[config.mk]
export PLATFORM = asap7
export DESIGN_NAME = uart_tx_io
export DESIGN_NICKNAME = d
export VERILOG_FILES = /design/src/rtl/uart_tx_io_pkg.sv /design/src/rtl/byte_fifo.sv /design/src/rtl/uart_tx_io.sv
export SDC_FILE = /design/constraint.sdc
export NUM_CORES = 1
export LEC_CHECK = 0
export BUFFER_PORTS_ARGS = -buffer_cell BUFx4_ASAP7_75t_R
export CAP_MARGIN = 40
export CELL_PAD_IN_SITES_DETAIL_PLACEMENT = 1
export CELL_PAD_IN_SITES_GLOBAL_PLACEMENT = 1
export CORE_AREA = 1.2 1.2 11.6 11.8
export CORNER = WC
export CTS_BUF_LIST = BUFx4_ASAP7_75t_R BUFx8_ASAP7_75t_R
export DETAILED_ROUTE_END_ITERATION = 16
export DIE_AREA = 0 0 12.8 13
export HOLD_SLACK_MARGIN = 5.0
export PLACE_DENSITY = 0.94
export SETUP_SLACK_MARGIN = 40.0
export SYNTH_ARGS = -nofsm -noshare
export SYNTH_HDL_FRONTEND = slang
export SYNTH_HIERARCHICAL = 1
export SYNTH_MINIMUM_KEEP_SIZE = 0
export SYNTH_SLANG_ARGS = --single-unit
[constraint.sdc]
# times in ps, capacitances in fF
create_clock -name clock -period 720 [get_ports clock]
set_clock_uncertainty 20 [all_clocks]
set_input_delay 216 -clock clock [delete_from_list [all_inputs] [get_ports clock]]
set_output_delay 216 -clock clock [all_outputs]
set_load 2 [all_outputs]
[src/rtl/uart_tx_io_pkg.sv]
// Shared definitions for the UART transmitter: FSM states, CPU register offsets
// and STATUS register bit positions.
package uart_tx_io_pkg;

   typedef enum logic [1:0] {
      ST_IDLE  = 2'd0,
      ST_START = 2'd1,
      ST_DATA  = 2'd2,
      ST_STOP  = 2'd3
   } uart_tx_state_t;

   // Writes decode DATA/CONTROL, reads decode DATA/STATUS on the same offset bit.
   localparam logic UART_DATA_OFFSET    = 1'b0;
   localparam logic UART_CONTROL_OFFSET = 1'b1;
   localparam logic UART_STATUS_OFFSET  = 1'b1;

   localparam int STAT_FULL_BIT     = 0;
   localparam int STAT_EMPTY_BIT    = 1;
   localparam int STAT_BUSY_BIT     = 2;
   localparam int STAT_OVERFLOW_BIT = 3;
   localparam int STAT_IRQ_EN_BIT   = 4;
   localparam int STAT_COUNT_LSB    = 8;

endpackage

[src/rtl/byte_fifo.sv]
// Byte-wide FIFO with occupancy count. Full and empty are judged on the state
// before the current edge, so a push into a full FIFO is refused even if a pop happens.
module byte_fifo #(
   parameter int DEPTH = 4
) (
   input  logic                     clock,
   input  logic                     reset,
   input  logic                     push,
   input  logic [7:0]               push_data,
   input  logic                     pop,
   output logic [7:0]               pop_data,
   output logic                     full,
   output logic                     empty,
   output logic [$clog2(DEPTH):0]   count
);

   localparam int AW = $clog2(DEPTH);
   localparam int CW = AW + 1;

   logic [7:0]    r_mem [DEPTH];
   logic [AW-1:0] r_wr_ptr;
   logic [AW-1:0] r_rd_ptr;
   logic [CW-1:0] r_count;
   logic          w_push_ok;
   logic          w_pop_ok;

   assign full      = (r_count == CW'(DEPTH));
   assign empty     = (r_count == '0);
   assign count     = r_count;
   assign pop_data  = r_mem[r_rd_ptr];
   assign w_push_ok = push && !full;
   assign w_pop_ok  = pop && !empty;

   // Power-of-two depth lets the pointers wrap by plain overflow.
   always_ff @(posedge clock or negedge reset) begin
      if (!reset) begin
         r_wr_ptr <= '0;
         r_rd_ptr <= '0;
         r_count  <= '0;
      end else begin
         if (w_push_ok) r_wr_ptr <= r_wr_ptr + AW'(1);
         if (w_pop_ok)  r_rd_ptr <= r_rd_ptr + AW'(1);
         case ({w_push_ok, w_pop_ok})
            2'b10:   r_count <= r_count + CW'(1);
            2'b01:   r_count <= r_count - CW'(1);
            default: r_count <= r_count;
         endcase
      end
   end

   // NOTE: storage has no reset; the pointers and count decide what is valid,
   // and leaving it out keeps the array mappable onto plain RAM/flops without reset.
   always_ff @(posedge clock) begin
      if (w_push_ok) r_mem[r_wr_ptr] <= push_data;
   end

endmodule

[src/rtl/uart_tx_io.sv]
// Memory-mapped 8N1 UART transmitter: CPU writes bytes into a FIFO, the FSM
// serialises them LSB first and raises a sticky interrupt when the FIFO drains.
module uart_tx_io #(
   parameter int CLKS_PER_BIT = 434,
   parameter int FIFO_DEPTH   = 4
) (
   input  logic        clock,
   input  logic        reset,
   input  logic        write_enable,
   input  logic        write_offset,
   input  logic [15:0] write_data,
   input  logic        read_offset,
   output logic [15:0] read_data,
   input  logic        reset_irq,
   output logic        irq,
   output logic        txd
);

   import uart_tx_io_pkg::*;

   localparam int CW    = $clog2(FIFO_DEPTH) + 1;
   localparam int CNT_W = (CLKS_PER_BIT > 1) ? $clog2(CLKS_PER_BIT) : 1;
   localparam logic [CNT_W-1:0] BIT_LAST = CNT_W'(CLKS_PER_BIT - 1);

   uart_tx_state_t r_state;
   logic [7:0]     r_shift;
   logic [CNT_W-1:0] r_bit_cnt;
   logic [2:0]     r_bit_idx;
   logic           r_txd;
   logic           r_irq;
   logic           r_irq_en;
   logic           r_overflow;

   logic           w_push;
   logic           w_pop;
   logic           w_full;
   logic           w_empty;
   logic [CW-1:0]  w_count;
   logic [7:0]     w_head;
   logic           w_bit_done;
   logic [2:0]     w_idx_next;
   logic           w_irq_set;
   logic           w_overflow_set;
   logic [15:0]    w_read_data;
   logic           w_unused;

   assign w_push     = write_enable && (write_offset == UART_DATA_OFFSET);
   assign w_bit_done = (r_bit_cnt == BIT_LAST);
   assign w_idx_next = r_bit_idx + 3'd1;
   // The FIFO head is taken when idle, or at the end of STOP for gap-free frames.
   assign w_pop      = !w_empty &&
                       ((r_state == ST_IDLE) || ((r_state == ST_STOP) && w_bit_done));
   assign w_irq_set      = (r_state == ST_STOP) && w_bit_done && w_empty && r_irq_en;
   assign w_overflow_set = w_push && w_full;
   assign w_unused       = ^write_data[15:8];

   byte_fifo #(.DEPTH(FIFO_DEPTH)) u_fifo (
      .clock     (clock),
      .reset     (reset),
      .push      (w_push),
      .push_data (write_data[7:0]),
      .pop       (w_pop),
      .pop_data  (w_head),
      .full      (w_full),
      .empty     (w_empty),
      .count     (w_count)
   );

   // NOTE: state and line are registered with non-blocking assignments so every
   // branch sees the pre-edge values; txd changes on the same edge as the state.
   always_ff @(posedge clock or negedge reset) begin
      if (!reset) begin
         r_state   <= ST_IDLE;
         r_txd     <= 1'b1;
         r_shift   <= '0;
         r_bit_cnt <= '0;
         r_bit_idx <= '0;
      end else begin
         case (r_state)
            ST_IDLE: begin
               r_txd     <= 1'b1;
               r_bit_cnt <= '0;
               r_bit_idx <= '0;
               if (!w_empty) begin
                  r_shift <= w_head;
                  r_state <= ST_START;
                  r_txd   <= 1'b0;
               end
            end
            ST_START: begin
               if (w_bit_done) begin
                  r_bit_cnt <= '0;
                  r_bit_idx <= '0;
                  r_txd     <= r_shift[0];
                  r_state   <= ST_DATA;
               end else begin
                  r_bit_cnt <= r_bit_cnt + CNT_W'(1);
               end
            end
            ST_DATA: begin
               if (w_bit_done) begin
                  r_bit_cnt <= '0;
                  if (r_bit_idx == 3'd7) begin
                     r_txd   <= 1'b1;
                     r_state <= ST_STOP;
                  end else begin
                     r_bit_idx <= w_idx_next;
                     r_txd     <= r_shift[w_idx_next];
                  end
               end else begin
                  r_bit_cnt <= r_bit_cnt + CNT_W'(1);
               end
            end
            ST_STOP: begin
               if (w_bit_done) begin
                  r_bit_cnt <= '0;
                  if (!w_empty) begin
                     r_shift <= w_head;
                     r_txd   <= 1'b0;
                     r_state <= ST_START;
                  end else begin
                     r_txd   <= 1'b1;
                     r_state <= ST_IDLE;
                  end
               end else begin
                  r_bit_cnt <= r_bit_cnt + CNT_W'(1);
               end
            end
            default: begin
               r_txd   <= 1'b1;
               r_state <= ST_IDLE;
            end
         endcase
      end
   end

   // A same-cycle set outranks the CPU acknowledge so no event is lost.
   always_ff @(posedge clock or negedge reset) begin
      if (!reset) begin
         r_irq      <= 1'b0;
         r_overflow <= 1'b0;
         r_irq_en   <= 1'b0;
      end else begin
         if (w_irq_set)      r_irq <= 1'b1;
         else if (reset_irq) r_irq <= 1'b0;
         if (w_overflow_set) r_overflow <= 1'b1;
         else if (reset_irq) r_overflow <= 1'b0;
         if (write_enable && (write_offset == UART_CONTROL_OFFSET))
            r_irq_en <= write_data[0];
      end
   end

   // NOTE: the default assignment first keeps this block free of inferred latches.
   always_comb begin
      w_read_data = '0;
      if (read_offset == UART_STATUS_OFFSET) begin
         w_read_data[STAT_FULL_BIT]         = w_full;
         w_read_data[STAT_EMPTY_BIT]        = w_empty;
         w_read_data[STAT_BUSY_BIT]         = (r_state != ST_IDLE);
         w_read_data[STAT_OVERFLOW_BIT]     = r_overflow;
         w_read_data[STAT_IRQ_EN_BIT]       = r_irq_en;
         w_read_data[STAT_COUNT_LSB +: CW]  = w_count;
      end
   end

   assign read_data = w_read_data;
   assign irq       = r_irq;
   assign txd       = r_txd;

endmodule

==> results of run 1 <==
-- layout by cell type, fill, tap and decap left out, types with 4 or more instances in the layout --
cell type / n
INVx1: 43
NAND2x1: 42
DFFASRHQNx1: 33
TIEHIx1: 33
BUFx4: 32
DFFHQNx1: 32
AO21x1: 27
OA21x2: 27
AND2x2: 25
OA211x2: 16
AND3x1: 14
NOR2x1: 13
OR3x1: 11
TIELOx1: 8
OAI21x1: 7
AO22x2: 7
OR4x1: 6
INVx2: 5
OR2x2: 5
AND4x1: 5
XOR2x2: 4
XNOR2x2: 4
-- state kept, by name, indices dropped and copies added, names as in the netlist --
register and flops:
r_irq_en 1, r_bit_idx 3, r_shift 8, r_overflow 1, r_bit_cnt 9, r_state 2, u_fifo/r_mem 32, u_fifo/r_wr_ptr 2
u_fifo/count 3, u_fifo/r_rd_ptr 2, irq 1, txd 1
-- final timing paths --
check | from | end | slack (ps) | cells past startpoint
min in group asynchronous | reset | r_bit_idx[2]$_DFFE_PN0P_ | 119 | 1
max reg2reg | r_bit_cnt[2]$_DFF_PN0_ | u_fifo/count[1]$_DFFE_PN0P_ | 84 | 9
max in group asynchronous | reset | txd$_DFFE_PN1P_ | 491 | 1
max | u_fifo/count[1]$_DFFE_PN0P_ | read_data[1] | 81 | 3
min reg2reg | u_fifo/r_mem[1][5]$_DFFE_PP_ | u_fifo/r_mem[1][5]$_DFFE_PP_ | 62 | 1
min | u_fifo/r_mem[1][5]$_DFFE_PP_ | u_fifo/r_mem[1][5]$_DFFE_PP_ | 62 | 1
-- cell families after synthesis --
family	Yosys count
other cells	3
compound gates	96
buf+inv	80
simple gates	129
flops	65
xor+xnor	9
-- timing repair --
action | CTS | global route
endpoints found under the setup margin | 0 | 1
resized for setup | 0 | 1
setup buffers | 0 | 0
-- cell type report --
| class | count | area (um2) |
|---|---|---|
| timing repair buffer | 26 | 2.566 |
| fill | 735 | 49.89 |
| inverter | 47 | 2.129 |
| clock inverter | 7 | 0.5686 |
| sequential | 65 | 21.84 |
| multi-input combinational | 234 | 23.90 |
| clock buffer | 9 | 0.9185 |
| tap | 76 | 2.216 |
| tie | 41 | 1.793 |
-- metal layers --
metal  GRT usage (%)  vias up  part of all wire, %
M7                 0        -                    0
M6                 0        0                    0
M4             1.501       35                  5.8
M2             14.30     1840                   36
M5             2.244        0                  3.8
M1                 -     1293                    -
M3             15.13      136                   54
-- where the power goes --
group | total (W) | switching [W] | internal (W) | leakage (nW)
registers | 0.000136 | 0.0000207 | 0.000115 | 177
logic | 0.000104 | 0.0000440 | 0.0000595 | 422
clock network | 0.0000537 | 0.0000325 | 0.0000212 | 23.7
total | 0.000294 | 0.0000972 | 0.000196 | 623
-- critical path, stage by stage (launching register included) --
cell and delay (ps):
DFFASRHQNx1 140, AND3x2 92, AND2x2 45, BUFx4 36
-- metrics by stage --
| step | utilization (%) | cell area (um2) |
|---|---|---|
| floorplan | - | 53.06 |
| global placement | 51.43 | 54.43 |
| detailed placement | 51.43 | 54.43 |
| CTS | 52.84 | 55.91 |
| global route | 52.85 | 55.93 |
| finish | 52.85 | 55.93 |
==> metrics.cfg, run 1 <==
[global_route]
grt_start_max_net_pins=35
grt_pass1_vias=3270
grt-ovfl-total=0
grt.total_usage_pct=6.860
grt_pass1_wl_um=1499

[synthesis]
ys_types=41
ys.flop_type=DFFASRHQNx1
synthTopCellsByCount=43 x INVx1, 42 x NAND2x1, 33 x DFFASRHQNx1
synth_comb_area_leader=simple AND/OR/NAND/NOR gates
synth-seq-area-share_pct=42.50
async_flop_share_pct=50.77
ys_warn_count=33
synth-simple-area-share_pct=23.01
synth.most_common_cell=INVx1
ys_top_cells_by_area=DFFASRHQNx1 24%, DFFHQNx1 18%, NAND2x1 7.1%, OA21x2 5.4%, AO21x1 4.6%
synth_compound_area_share_pct=20.62
synth-seq-cells=65
synth_largest_area_cell=DFFASRHQNx1
netlist_instances=382
synth.top_cell.area_share_pct=24.34
syn_area_um2=51.40
synthAdderAreaFrac_pct=0
synth_xor_area_share_pct=2.837
synth_area_per_cell_um2=0.1345

[clocking]
cts_max_level=3
cts-root-buf=BUFx4
cts_sinks=65
clkTransAtPathRegs_ps=35
cts_buffers=9
ctsHoldBuffers=0
cts_tree=built
clock_latency_ps=90
clk_path_buf_depth=2

[setup_path]
end_kind=primary output
cp-start-kind=flop
cp.required_ps=484
crit_type=flop to primary output
crit_arrival_ps=403
worstPathMaxFanout=11

[detailed_routing]
first_iter_violations=101
drt-m2-wl_um=335
m3_length_um=494
drtAntennaViolNets=0
wl_m4_um=53
firstDrtPassIters=4
wl_per_cell_um=1.818
vias_per_cell=6.543
drcViolationCount=0
totalWireLength_um=918
num_vias=3304

[timing]
whs_ps=61.66
setup_violations=0
fin_setup_tns_ps=0
fin_crit_ps=639.4
finalCritPeriodShare_pct=88.81
fmax_mhz=1564
slew_violations=0
maxSlewHeadroom_pct=26.92
fin_ws_ps=80.57
final_hold_viol_count=0
rsz0062_at_grt=no
max_slew.worst_pin.slew_ps=233.8

[place]
io_buffers=23
gp_congestion=0.5288
post-dp-hpwl_um=655.6
pre_cts_slack_ps=93.61
placedCellCount=489

[min_path]
hold_class=flop to flop

[cells_and_area]
antenna_cells=0
area_growth_pct=8.822
nNetsFinal=446
drive_gt1_share_pct=33.80
layout.cells.non_filler=505

[power]
ir_drop_v=0.001524
finalPower_w=0.0002939
p_leak_nw=623.2
power_density_nw_per_um2=5254

[floorplanning]
fp.dieW_um=12.80
die_y_um=13
die_area_um2=166.4
initial_core_util_pct=48.57
core_area_um2=105.8
placementRows=38
io_pins=40

[job]
cap_violations=0

[run_status]
status=complete, no violations

Power figures use the tool's default switching activity.
==> run 2: changes to the inputs <==
--- a/config.mk
+++ b/config.mk
@@ -9,11 +9,11 @@
 export CAP_MARGIN = 40
 export CELL_PAD_IN_SITES_DETAIL_PLACEMENT = 1
 export CELL_PAD_IN_SITES_GLOBAL_PLACEMENT = 1
-export CORE_AREA = 1.2 1.2 11.6 11.8
+export CORE_AREA = 1.2 1.2 11.1 12.3
 export CORNER = WC
 export CTS_BUF_LIST = BUFx4_ASAP7_75t_R BUFx8_ASAP7_75t_R
 export DETAILED_ROUTE_END_ITERATION = 16
-export DIE_AREA = 0 0 12.8 13
+export DIE_AREA = 0 0 12.3 13.5
 export HOLD_SLACK_MARGIN = 5.0
 export PLACE_DENSITY = 0.94
 export SETUP_SLACK_MARGIN = 40.0
==> run 2 against run 1 <==
  * Count of clock-buffer cells in the layout unchanged
  * Hold slack better by 1.6 ps
  * Sequential share of layout area decreased by 0.081 points
  * Sequential power hardly changed
  * Setup slack worse by 1.2 ps
  * Largest power group unchanged
  * Highest routed layer unchanged
==> metrics.cfg, run 2 (synthesized netlist as in run 1, its figures left out) <==
[power]
p_int_w=0.0001960  ; about the same
p_sw_w=0.00009694  ; -0.24%
p_leak_nw=623.2  ; unchanged
seqPwrFrac_pct=46.3  ; about the same
power.share.clock_pct=18.4  ; about the same
swShare_pct=33.02  ; -0.051 points
power.share.combinational_pct=35.2  ; about the same
ir_drop_v=0.002015  ; +32%
power_density_nw_per_um2=5239  ; -0.30%

[setup_path]
cp_cell_sequence=AND3x2, AND2x2, BUFx4
end_kind=primary output
critical_path.max_stage_delay_ps=138  ; -2 ps
crit_arrival_ps=405  ; about the same
crit_slowest_cell=DFFASRHQNx1
cp_top_family=flip-flops
worstPathMaxFanout=11  ; unchanged
crit_buf_inv=1  ; unchanged
cp.required_ps=484  ; about the same
crit_type=flop to primary output
cp-start-kind=flop

[place]
placedCellCount=493  ; +0.82%
io_buffers=23  ; unchanged
post-dp-hpwl_um=657  ; +0.21%
gp_congestion=0.5109  ; -3.4%

[cells_and_area]
antenna_cells=0  ; unchanged
final_util_pct=52.80  ; about the same
drive_gt1_share_pct=33.80  ; unchanged
reg.largest.list=u_fifo/r_mem x32, r_bit_cnt x9, r_shift x8
layout.cells.non_filler=509  ; +0.79%
largest_register_ffs=32  ; unchanged
regMostFlops=u_fifo/r_mem
nNetsFinal=446  ; unchanged
multi_input_comb_area_um2=23.90  ; unchanged
seq_area_um2=21.84  ; unchanged
final_cell_mix=43 x INVx1, 42 x NAND2x1, 33 x DFFASRHQNx1, 33 x TIEHIx1
fillers=748  ; +1.8%
area_growth_pct=9.049
layout_commonest_cell=INVx1

[global_route]
grt-ovfl-total=0  ; unchanged
grt.total_usage_pct=6.860  ; about the same
grt_start_max_net_pins=35  ; unchanged
grt_pass1_wl_um=1471  ; -1.9%
grt_pass1_vias=3265  ; -0.15%

[timing]
fmax_mhz=1561  ; -0.19%
maxSlewHeadroom_pct=27.98  ; +1.1 points
max_slew.worst_pin.slew_ps=230.5  ; -3.387 ps
fin_crit_ps=640.6  ; +1.216 ps
rsz0062_at_grt=no
finalCritPeriodShare_pct=88.98  ; +0.17 points
slew_violations=0  ; unchanged
final_hold_viol_count=0  ; unchanged
setup_violations=0  ; unchanged
fin_setup_tns_ps=0  ; unchanged

[clocking]
cts_sinks=65  ; unchanged
clock_latency_ps=92  ; +2 ps
cts_tree=built
clk_path_buf_depth=2  ; unchanged
cts_buffers=9  ; unchanged
clkTransAtPathRegs_ps=35  ; about the same
cts_max_level=3  ; unchanged
cts-root-buf=BUFx4

[detailed_routing]
firstDrtPassIters=2  ; -2
first_iter_violations=83  ; -18%
wl_per_cell_um=1.760  ; -3.2%
drtAntennaViolNets=0  ; unchanged
num_vias=3261  ; -1.3%
drcViolationCount=0  ; unchanged
totalWireLength_um=896  ; -2.4%
vias_per_cell=6.407  ; -2.1%

[min_path]
hold_class=flop to flop

[job]
cap_violations=0  ; unchanged

[floorplanning]
initial_core_util_pct=48.42  ; -0.15 points
fp.dieW_um=12.30  ; -3.9%
io_pins=40  ; unchanged
die_area_um2=166.1  ; -0.21%
die_y_um=13.50  ; +3.8%
placementRows=40  ; +5.3%
core_area_um2=106.1  ; +0.30%

[run_status]
status=complete, no violations

==> run 2: cell types whose count changed in the layout (fill, tap and decap cells not counted) <==
cell / change
INVx6: -1
INVx5: +1
INVx3: +1
INVx2: -1
==> run 2: power groups by stage <==
| stage | registers (W) | clock network (W) | logic (W) |
|---|---|---|---|
| floorplan | 0.000133 | 0 | 0.000103 |
| global placement | 0.000138 | 0 | 0.000101 |
| detailed placement | 0.000139 | 0 | 0.000103 |
| CTS | 0.000136 | 0.0000544 | 0.000104 |
| global route | 0.000138 | 0.0000573 | 0.000109 |
| finish | 0.000136 | 0.0000541 | 0.000103 |
==> run 2: path summary, 6_finish.rpt <==
path / endpoint / slack [ps] / depth (start not counted) / start
worst max-delay path: read_data[1] / 79 / 3 / u_fifo/count[1]$_DFFE_PN0P_
worst min-delay path: u_fifo/r_mem[1][5]$_DFFE_PP_ / 63 / 1 / u_fifo/r_mem[1][5]$_DFFE_PP_
worst max register to register: u_fifo/count[1]$_DFFE_PN0P_ / 93 / 9 / r_bit_cnt[2]$_DFF_PN0_
worst min register to register: u_fifo/r_mem[1][5]$_DFFE_PP_ / 63 / 1 / u_fifo/r_mem[1][5]$_DFFE_PP_
max in group asynchronous: txd$_DFFE_PN1P_ / 489 / 1 / reset
min in group asynchronous: r_bit_idx[0]$_DFFE_PN0P_ / 121 / 1 / reset
==> run 2: routing by layer <==
layer  wire length [um]  global-route usage (%)  up-vias
M1                    -                       -     1293
M2                  327                   13.48     1823
M3                  482                   15.11      111
M4                   53                   2.240       34
M5                   32                   2.460        0
M6                    0                       0        0
M7                    0                       0        -
==> run 2: metrics by stage <==
| stage | hold WS, ps | area, um2 | power, W | setup slack, ps |
|---|---|---|---|---|
| after floorplan | 59.06 | 53.06 | 0.0002363 | 150.9 |
| after global placement | 60.98 | 54.54 | 0.0002387 | 112.6 |
| after detailed placement | 64.11 | 54.54 | 0.0002418 | 101.3 |
| after CTS | 64.15 | 56.03 | 0.0002941 | 46.81 |
| after global routing | 67.75 | 56.05 | 0.0003039 | 62.69 |
| final | 63.24 | 56.05 | 0.0002936 | 79.36 |
==> run 2: cell type report <==
| type | instances | area share (%) |
|---|---|---|
| tie | 41 | 3.200 |
| multi-input combinational | 234 | 42.64 |
| clock inverter | 7 | 1.015 |
| tap | 80 | 4.162 |
| sequential | 65 | 38.97 |
| clock buffer | 9 | 1.639 |
| inverter | 47 | 3.798 |
| timing repair buffer | 26 | 4.579 |
==> run 2: timing repair <==
action                                  4_1_cts  5_1_grt
resized for setup                             0        1
hold buffers                                  0        0
endpoints found under the setup margin        0        1
setup buffers                                 0        0
endpoints found under the hold margin         0        0
==> run 3: changes to the inputs <==
--- a/config.mk
+++ b/config.mk
@@ -5,17 +5,18 @@
 export SDC_FILE = /design/constraint.sdc
 export NUM_CORES = 1
 export LEC_CHECK = 0
+export ABC_AREA = 1
 export BUFFER_PORTS_ARGS = -buffer_cell BUFx4_ASAP7_75t_R
 export CAP_MARGIN = 40
 export CELL_PAD_IN_SITES_DETAIL_PLACEMENT = 1
 export CELL_PAD_IN_SITES_GLOBAL_PLACEMENT = 1
-export CORE_AREA = 1.2 1.2 11.1 12.3
+export CORE_AREA = 1.2 1.2 11.5 12.7
 export CORNER = WC
 export CTS_BUF_LIST = BUFx4_ASAP7_75t_R BUFx8_ASAP7_75t_R
 export DETAILED_ROUTE_END_ITERATION = 16
-export DIE_AREA = 0 0 12.3 13.5
+export DIE_AREA = 0 0 12.7 13.9
 export HOLD_SLACK_MARGIN = 5.0
-export PLACE_DENSITY = 0.94
+export PLACE_DENSITY = 0.95
 export SETUP_SLACK_MARGIN = 40.0
 export SYNTH_ARGS = -nofsm -noshare
 export SYNTH_HDL_FRONTEND = slang
==> run 3 against run 2 <==
  * Synthesized cell count up 10%
  * Routed wire length up 13%
  * Utilization up 0.22 points
  * Cell count up 10%
  * Count of clock-buffer cells in the layout up 1
  * Highest routed layer unchanged
==> metrics.cfg, run 3 <==
[cells_and_area]
largest_register_ffs=32  ; unchanged
drive_gt1_share_pct=18.24  ; -16 points
layout_commonest_cell=INVx1
fillers=804  ; +7.5%
layout.cells.non_filler=561  ; +10%
area_growth_pct=10.01
antenna_cells=0  ; unchanged
fin_area_um2=61.37  ; +9.5%
reg.largest.list=u_fifo/r_mem x32, r_bit_cnt x9, r_shift x8
nNetsFinal=494  ; +11%
regMostFlops=u_fifo/r_mem
final_cell_mix=63 x INVx1, 58 x OAI21x1, 53 x AO21x1, 45 x NAND2x1

[timing]
maxSlewHeadroom_pct=38.84  ; +11 points
fin_crit_ps=654.2  ; +13.54 ps
fin_setup_tns_ps=0  ; unchanged
final_hold_viol_count=0  ; unchanged
slew_violations=0  ; unchanged
whs_ps=72.62  ; +9.382 ps
max_slew.worst_pin.slew_ps=195.7  ; -34.75 ps
setup_violations=0  ; unchanged
fmax_mhz=1529  ; -2.1%
rsz0062_at_grt=no
finalCritPeriodShare_pct=90.86  ; +1.9 points

[detailed_routing]
num_vias=3572  ; +9.5%
wl_per_cell_um=1.802  ; +2.4%
first_iter_violations=85  ; +2.4%
drt-m2-wl_um=346  ; +5.8%
drtAntennaViolNets=0  ; unchanged
vias_per_cell=6.367  ; -0.62%
totalWireLength_um=1011  ; +13%
top_layer=M5
wl_m4_um=50  ; -5.7%
m3_length_um=574  ; +19%
firstDrtPassIters=2  ; unchanged
drcViolationCount=0  ; unchanged

[power]
power.share.combinational_pct=33.8  ; -1.4 points
seqPwrFrac_pct=46.4  ; about the same
power_density_nw_per_um2=4648  ; -11%
p_leak_nw=648.0  ; +4.0%
power.share.clock_pct=19.8  ; +1.4 points
swShare_pct=37.03  ; +4.0 points
p_int_w=0.0001790  ; -8.7%
p_sw_w=0.0001056  ; +9.0%
ir_drop_v=0.001696  ; -16%

[clocking]
cts_sinks=65  ; unchanged
cts_buffers=9  ; unchanged
cts-root-buf=BUFx4
ctsHoldBuffers=0  ; unchanged
clk_path_buf_depth=2  ; unchanged
cts_max_level=3  ; unchanged
clock_latency_ps=94  ; +2 ps
cts_setup_buffers=0  ; unchanged
cts_resized=0  ; unchanged
cts_tree=built
clkTransAtPathRegs_ps=37  ; +2 ps

[synthesis]
synth-seq-cells=65  ; unchanged
synth_largest_area_cell=DFFASRHQNx1
syn_area_um2=55.78  ; +8.5%
synth.most_common_cell=INVx1
synthTopCellsByCount=63 x INVx1, 58 x OAI21x1, 53 x AO21x1
ys_warn_count=33  ; unchanged
synth_area_per_cell_um2=0.1325  ; -1.5%
async_flop_share_pct=50.77  ; unchanged
synth-seq-area-share_pct=39.15  ; -3.3 points
netlist_instances=421  ; +10%
ys_top_cells_by_area=DFFASRHQNx1 22%, DFFHQNx1 17%, OAI21x1 12%, AO21x1 8.3%, NAND2x1 7.1%
ys_types=38  ; -7.3%
ys.flop_type=DFFASRHQNx1
synth.top_cell.area_share_pct=22.43  ; -1.9 points

[floorplanning]
core_area_um2=115.7  ; +9.0%
placementRows=42  ; +5.0%
die_area_um2=176.5  ; +6.3%
io_pins=40  ; unchanged
fp.dieW_um=12.70  ; +3.3%
initial_core_util_pct=48.20  ; -0.22 points
die_y_um=13.90  ; +3.0%

[place]
placed_area_um2=59.82  ; +9.7%
post-dp-hpwl_um=760.3  ; +16%
io_buffers=23  ; unchanged
placedCellCount=545  ; +11%
gp_congestion=0.5304  ; +3.8%

[setup_path]
cp.required_ps=484  ; about the same
crit_type=flop to primary output
cp-startpoint=u_fifo/count[0]$_DFFE_PN0P_
end_kind=primary output
cp-start-kind=flop
worstPathMaxFanout=6  ; -5
reg2reg_from=u_fifo/count[1]$_DFFE_PN0P_
crit_arrival_ps=418  ; +14 ps

[global_route]
grt_pass1_vias=3686  ; +13%
grt_pass1_wl_um=1699  ; +15%
grt-ovfl-total=0  ; unchanged
grt.total_usage_pct=7.419  ; +0.56 points
grt_start_max_net_pins=34  ; -2.9%

[job]
cap_violations=0  ; unchanged

[run_status]
status=complete, no violations

[min_path]
hold_class=flop to flop
min_from=u_fifo/r_mem[1][0]$_DFFE_PP_

[run 3: changes by cell type in the layout (fill, tap and decap cells not counted), sizes merged, moves of 6 or more]
cell | before | now
AND2 | 25 | 8
OR3 | 11 | 4
OAI21 | 7 | 58
NOR3 | 0 | 6
NAND2 | 45 | 54
OR4 | 8 | 0
NAND3 | 0 | 14
AO21 | 28 | 53
NOR2 | 13 | 31
OA211 | 16 | 0
INV | 54 | 73
OA21 | 27 | 3
AO22 | 7 | 1
[run 3: layout make-up]
| class | count | area [um2] | area share [%] |
|---|---|---|---|
| multi-input cells | 260 | 27.95 | 45.55 |
| clock buffers | 10 | 1.021 | 1.663 |
| inverters | 67 | 3.076 | 5.013 |
| repair buffers | 28 | 2.712 | 4.419 |
| well taps | 84 | 2.449 | 3.991 |
| clock inverters | 6 | 0.5249 | 0.8553 |
| flip-flops and latches | 65 | 21.84 | 35.59 |
| tie cells | 41 | 1.793 | 2.922 |
[run 3: cells by family (layout without fill, tap and decap cells)]
family          count (synthesis)  count (layout)  synth area share (%)
simple gates                  131             131                 25.43
compound gates                123             123                 22.95
buf+inv                        93             111                 10.51
flops                          65              65                 39.15
xor+xnor                        6               6                 1.725
other cells                     3              41                0.2352
[run 3: worst paths after layout]
path	endpoint	slack (ps)	depth (start not counted)
worst max register to register	u_fifo/count[0]$_DFFE_PN0P_	130	8
worst max-delay path	read_data[1]	66	4
worst min register to register	u_fifo/r_mem[1][0]$_DFFE_PP_	73	2
max in group asynchronous	txd$_DFFE_PN1P_	486	1
min in group asynchronous	r_bit_cnt[5]$_DFF_PN0_	122	1
worst min-delay path	u_fifo/r_mem[1][0]$_DFFE_PP_	73	2
[run 3: metrics by stage]
stage	power [W]	utilization [%]	worst slack, ps
after global routing	0.0002963	53.02	45.00
final	0.0002853	53.02	65.81
after floorplan	0.0002215	-	166.1
after global placement	0.0002276	51.69	124.5
after detailed placement	0.0002318	51.69	123.1
after CTS	0.0002865	53.02	60.51
[run 3: worst max-delay path, cell delays in order, from the launching register on]
cell         delay (ps)
DFFASRHQNx1         133
NAND2x2              51
NOR2x1               53
AND2x2               47
BUFx4                41
[run 3: metal layers]
layer / vias up / GRT usage [%]
M1: 1397 / -
M3: 139 / 17.04
M5: 0 / 2.953
M4: 35 / 1.761
M2: 2001 / 13.99
M6: 0 / 0
M7: - / 0
[run 3: power groups by stage]
stage | combinational (W) | sequential [W] | clock (W)
final | 0.0000965 | 0.000132 | 0.0000565
after global routing | 0.000102 | 0.000134 | 0.0000600
after CTS | 0.0000971 | 0.000132 | 0.0000570
after detailed placement | 0.0000968 | 0.000135 | 0
after global placement | 0.0000937 | 0.000134 | 0
after floorplan | 0.0000911 | 0.000130 | 0
